<file path="src/rtl/iram_loadable.sv">
// Runtime-loadable instruction store for the downsampling processor.
// Programs stream in through a valid/ready load port; fetch has 1- or 2-cycle latency.
module iram_loadable #(
   parameter int    DATA_W    = 8,
   parameter int    ADDR_W    = 8,
   parameter int    RD_LAT    = 1,
   parameter string INIT_FILE = ""
) (
   input  logic              clk,
   input  logic              rst_n,
   input  logic              FETCH,
   input  logic [ADDR_W-1:0] iAddr,
   output logic [DATA_W-1:0] instr,
   output logic              instr_valid,
   input  logic              load_start,
   input  logic [ADDR_W-1:0] load_base,
   input  logic [ADDR_W:0]   load_len,
   input  logic [DATA_W-1:0] load_data,
   input  logic              load_valid,
   output logic              load_ready,
   output logic              load_done,
   output logic              busy
);
   // state  | meaning
   // S_IDLE | fetches accepted, waiting for load_start
   // S_LOAD | accepting load words, fetches dropped
   // S_DONE | one-cycle load_done pulse, fetches dropped
   typedef enum logic [1:0] {S_IDLE, S_LOAD, S_DONE} state_t;

   state_t              state, state_nx;
   logic [ADDR_W-1:0]   wptr;
   logic [ADDR_W:0]     remaining;
   logic [DATA_W-1:0]   mem [2**ADDR_W];
   logic                fetch_acc;
   logic                wr_en;

   assign fetch_acc = FETCH && (state == S_IDLE);
   assign wr_en     = (state == S_LOAD) && load_valid;

   always_comb begin
      state_nx = state;
      case (state)
         S_IDLE:  if (load_start) state_nx = (load_len == '0) ? S_DONE : S_LOAD;
         S_LOAD:  if (load_valid && remaining == (ADDR_W+1)'(1)) state_nx = S_DONE;
         S_DONE:  state_nx = S_IDLE;
         default: state_nx = S_IDLE;
      endcase
   end

   // Status outputs are registered from the next state so they are glitch-free.
   always_ff @(posedge clk or negedge rst_n) begin
      if (!rst_n) begin
         state      <= S_IDLE;
         wptr       <= '0;
         remaining  <= '0;
         load_ready <= 1'b0;
         load_done  <= 1'b0;
         busy       <= 1'b0;
      end else begin
         state      <= state_nx;
         load_ready <= (state_nx == S_LOAD);
         load_done  <= (state_nx == S_DONE);
         busy       <= (state_nx != S_IDLE);
         if (state == S_IDLE && load_start) begin
            wptr      <= load_base;
            remaining <= load_len;
         end else if (wr_en) begin
            wptr      <= wptr + ADDR_W'(1);
            remaining <= remaining - (ADDR_W+1)'(1);
         end
      end
   end

   // Memory has no reset: a burst cut short by reset keeps what it wrote.
   always_ff @(posedge clk) begin
      if (wr_en) mem[wptr] <= load_data;
   end

   generate
      if (RD_LAT == 2) begin : g_lat2
         logic [DATA_W-1:0] rd_q;
         logic              rd_v;
         always_ff @(posedge clk or negedge rst_n) begin
            if (!rst_n) begin
               rd_q        <= '0;
               rd_v        <= 1'b0;
               instr       <= '0;
               instr_valid <= 1'b0;
            end else begin
               rd_v        <= fetch_acc;
               if (fetch_acc) rd_q <= mem[iAddr];
               instr_valid <= rd_v;
               if (rd_v) instr <= rd_q;
            end
         end
      end else begin : g_lat1
         always_ff @(posedge clk or negedge rst_n) begin
            if (!rst_n) begin
               instr       <= '0;
               instr_valid <= 1'b0;
            end else begin
               instr_valid <= fetch_acc;
               if (fetch_acc) instr <= mem[iAddr];
            end
         end
      end
   endgenerate
endmodule
</file>
<file path="config.mk">
export PLATFORM = asap7
export DESIGN_NAME = iram_loadable
export DESIGN_NICKNAME = d
export VERILOG_FILES = /design/src/rtl/iram_loadable.sv
export SDC_FILE = /design/constraint.sdc
export NUM_CORES = 2
export LEC_CHECK = 0
export BUFFER_PORTS_ARGS = -buffer_cell BUFx2_ASAP7_75t_R
export CAP_MARGIN = 20
export CORE_MARGIN = 2
export CORE_UTILIZATION = 44
export CORNER = BC
export CTS_CLUSTER_SIZE = 16
export DETAILED_ROUTE_END_ITERATION = 6
export GPL_TIMING_DRIVEN = 0
export REMOVE_ABC_BUFFERS = 1
export SLEW_MARGIN = 20
export SYNTH_ARGS = -nofsm -noshare
export SYNTH_HDL_FRONTEND = slang
export SYNTH_SLANG_ARGS = --single-unit
</file>
<file path="constraint.sdc">
# times in ps, capacitances in fF
create_clock -name clk -period 290 [get_ports clk]
set_input_delay 43.5 -clock clk [delete_from_list [all_inputs] [get_ports clk]]
set_output_delay 43.5 -clock clk [all_outputs]
set_load 2 [all_outputs]
</file>
## Yosys cells after proc, flatten, opt, wreduce, memory -nomap -nowiden

Memories as Yosys holds them, arrays and structs flattened. A register that Yosys moved wholly into a read port is not among the register bits.
Index checks and enable logic that the tools add are counted.

| word-level totals | value |
|---|---|
| RAM bits | 2,048 |
| memories | 1 |
| register bits after elaboration | 23 |
| word-level logic and storage cells | 33 |

Memory list:

| memory | words | bits a word | read ports | clocked after memory_dff | wr ports | line | source |
|---|---|---|---|---|---|---|---|
| mem | 256 | 8 | 1 | 1 | 1 | 33 | `logic [DATA_W-1:0] mem [2**ADDR_W];` |

| cells by class | value |
|---|---|
| reductions and logical operators | 9 |
| multiplexer cells | 10 |
| add/subtract/negate cells | 2 |
| equality and inequality tests | 4 |

Operator list:

| cell | number |
|---|---|
| 2-to-1 mux 9 bit | 2 |
| 2-to-1 mux 8 bit | 2 |
| equality test 9 x 1 -> 1 bit, second input constant | 1 |
| logical NOT 9 bit | 1 |
| subtractor 9 x 1 -> 9 bit, second input constant | 1 |
| adder 8 x 1 -> 8 bit, second input constant | 1 |
| 2-to-1 mux 2 bit | 3 |
| equality test 2 x 1 -> 1 bit, second input constant | 2 |
| logical AND 1 bit | 4 |
| case mux 2 bit (2 select lines) | 1 |
| nonzero test 2 bit | 2 |
| equality test 2 bit, second input constant | 1 |
| logical NOT 2 bit | 1 |
| 2-to-1 mux 1 bit | 2 |
| logical NOT 1 bit | 1 |

## Logic depth before layout (Yosys ltp)

| depth | value |
|---|---|
| depth in word-level cells | 5 |
| depth in mapped cells | 12 |

## Least setup slack after synthesis

Ideal clock, no wire load.

| path | value |
|---|---|
| path type | in2reg |
| from | input port iAddr[1] |
| to | register instr[1], read port of mem |
| data required time | 275.1 ps |
| slack | 15.9 ps |
| stages | 11 |
| data arrival time | 259.2 ps |
| path buffers | 6 |
| path through | BUFx6f BUFx6f BUFx4f BUFx3 BUFx2 BUFx3 AO21x1 AO221x1 OA211x2 OAI22x1 OA222x2 |

RTL lines:

| element | line | source |
|---|---|---|
| start, declared | 12 | `input logic [ADDR_W-1:0] iAddr,` |
| end, declared | 13 | `output logic [DATA_W-1:0] instr,` |

==> flow_summary.yaml <==
global_route:
  grt_pass1_wl_um: 53700
  grt_max_degree: 93
  grt_pass1_vias: 82552
  gr-total-overflow: 0
  track_usage_pct: 12.1
synthesis:
  synth.avg_cell_area_um2: 0.130
  ys_seq_elements: 2077
  synth.distinct_cells: 35
  syn_inst: 10708
  syn_area_mm2: 0.00139
  seq_area_frac_synth_pct: 43.7
  synth_simple_gate_area_share_pct: 23.4
  synth_comb_area_leader: "compound AO/OA/AOI/OAI gates"
  synth-xor-area-share_pct: 0.0231
  yosysWarnings: 1
  synth_fa_ha_area_share_pct: 0
  synth_compound_area_share_pct: 26.4
critical_path:
  end_kind: "flop"
  crit_slowest_cell: "OR2x2"
  worstPathBufferInverterCount: 5
  cp_common_cell: "BUFx16f"
  cp.required_ps: 369
  cp_top_family: "simple AND/OR/NAND/NOR gates"
  r2r_slack_ps: -1
  arrival_ps: 422
  start_kind: "input port"
  critical_path_class: "in2reg"
  crit_chain: "BUFx12f, BUFx16f, BUFx16f, BUFx12f, BUFx16f, OR2x2, OA211x2, AOI211x1, OR4x1, AND3x1, OA33x2, AND2x2, OA222x2"
  crit_fanout: 82
  max_stage_delay_ps: 49
clocking:
  clock_latency_ps: 103
  cts_tree: "built"
  cts_buffers: 155
  clock_path_buffers: 4
  cts_sinks: 2077
  root_buffer: "BUFx16f"
  htree_num_levels: 4
  clkSlewWorstSetupHoldPaths_ps: 14
die:
  fp.dieH_um: 60.2
  initial_core_util_pct: 44.3
  dieArea_mm2: 0.00363
  fp-row-count: 207
  die-width_um: 60.2
  ioPinCount: 50
  core_mm2: 0.00314
sta:
  hold_slack_ps: 24.5
  final-max-slew-violation-count: 0
  post-route-period-util_pct: 118
  min_period_ps: 343
  final.setup.worst_slack_ps: -53.3
  setup_viol_count_final: 11
  relSlewSlack_pct: 5.88
  rsz0062_at_grt: "true"
  fmax_ghz: 2.91
  finalClockSkew_ps: 14.1
  finalHoldViolCount: 0
  worstMarginPinSlew_ps: 301
finish:
  drive_gt1_share_pct: 22.5
  layout.cells.most_common_list: "AO21x1, DFFHQNx1, NOR2x1"
  diodes: 0
  fin_area_mm2: 0.00149
  fill_cells: 14589
  finalNonFillerCells: 11106
  area_growth_pct: 7.30
  final_common_cell: "AO21x1"
  regArea_um2: 608
  final_nets: 10508
  multiInputGateArea_um2: 696
place:
  hpwl_um: 21200
  placed_area_mm2: 0.00137
  finalWeightedCongestion: 0.568
  dp.cells: 10548
  portBuffers: 49
  place_ws_ps: -388
route:
  drtIter0Drc: 2313
  wl_um: 39100
  ant_nets: 0
  dr.pass1.iters: 6
  drt-vias-per-instance: 8.84
  vias: 98229
  drt-wirelength-per-cell_um: 3.52
  drc: 0
status:
  status: "complete, but fails checks"
  violations: "negative setup slack"
hold_path:
  worstHoldPathType: "in2reg"
job:
  drv_cap: 0
power:
  p_total_w: 0.0371
  vdd_drop_max_mv: 9.16
  leakage_nw: 974
  power_density_mw_per_mm2: 24900
==> where the power goes <==
group | switching (W) | internal (W) | total, W | leakage, nW
combinational | 0.00363 | 0.00482 | 0.00845 | 639
clock | 0.00405 | 0.00706 | 0.0111 | 70.9
sequential | 0.00192 | 0.0156 | 0.0176 | 264
total | 0.00960 | 0.0275 | 0.0371 | 974
==> final timing paths <==
path                                   start          end  depth (start not counted)
worst max-delay path                iAddr[0]     instr[1]                         13
worst min-delay path            load_data[0]   mem[28][0]                          6
worst max register to register      state[0]  mem[203][3]                          6
worst min register to register   mem[255][2]  mem[255][2]                          2
max in group asynchronous              rst_n      wptr[6]                          9
min in group asynchronous              rst_n     instr[4]                          8
==> per-stage QoR <==
step	setup TNS [ps]	utilization (%)
6_report	-376	47.5
5_1_grt	-299	47.5
4_1_cts	-3428	47.1
3_5_place_dp	-161863	43.8
3_3_place_gp	-426016	42.7
2_1_floorplan	-6094	-
==> logic make-up after synthesis <==
group	count (synthesis)
compound gates	3561
xor+xnor	2
buf+inv	1376
flops	2077
other cells	1
simple gates	3691
==> repair_timing <==
| item | CTS | global route |
|---|---|---|
| hold endpoints to repair | 551 | 0 |
| setup buffers | 77 | 59 |
| setup endpoints to repair | 2065 | 1242 |
| pin swaps | 62 | 69 |
| hold buffers | 157 | 0 |
| gates cloned | 71 | 24 |
| resized for setup | 111 | 78 |
==> area by class of cell <==
type	count	share of cell area, %
clock buffer	166	4.54
clock inverter	4	0.0547
inverter	411	1.27
multi-input combinational	7259	46.6
sequential	2077	40.8
tap	623	1.22
tie	29	0.0850
timing repair buffer	532	5.39
timing repair inverter	5	0.0528
==> worst min-delay path, stage by stage <==
cell and delay [ps]:
BUFx2 11, BUFx2 12, BUFx2 13, BUFx6f 13, BUFx2 20, AO21x1 18
==> synth_stat cells, drive strengths merged <==
| cell | n | area share, % |
|---|---|---|
| AO32 | 27 | 0.23 |
| OAI22 | 7 | 0.073 |
| TIEHI | 1 | 0.0031 |
| AND3 | 53 | 0.33 |
| XNOR2 | 2 | 0.023 |
| OA222 | 2 | 0.025 |
| BUF | 965 | 5.2 |
| AO221 | 63 | 0.66 |
| OA221 | 24 | 0.40 |
| AND2 | 499 | 3.1 |
| OR4 | 110 | 0.81 |
| OR5 | 2 | 0.017 |
| NOR2 | 2046 | 13 |
| AOI21 | 3 | 0.025 |
| DFFASRHQN | 29 | 0.79 |
| OAI21 | 149 | 1.2 |
| AOI211 | 209 | 2.6 |
| OA211 | 593 | 5.0 |
| AO22 | 4 | 0.038 |
| AO222 | 7 | 0.088 |
| AND5 | 1 | 0.021 |
| NAND2 | 576 | 3.6 |
| AND4 | 17 | 0.12 |
| DFFHQN | 2048 | 43 |
| OA33 | 53 | 0.56 |
| OR2 | 357 | 2.2 |
| INV | 411 | 1.3 |
| OA21 | 18 | 0.13 |
| AO33 | 47 | 0.49 |
| AO21 | 2355 | 15 |
| OR3 | 30 | 0.19 |
==> routing by layer <==
metal | wire length, µm | GRT usage, %
M2 | 15000 | 29.7
M3 | 18700 | 24.5
M4 | 4550 | 2.73
M5 | 847 | 1.83
M6 | 16 | 0
M7 | 0 | 0
==> flip-flops by register name, indices dropped and copies added (netlist names) <==
signal and flops:
mem 2048, state 1, load_done 1, remaining 9, busy 1, wptr 8, instr_valid 1, instr 8
Power figures use the tool's default switching activity.
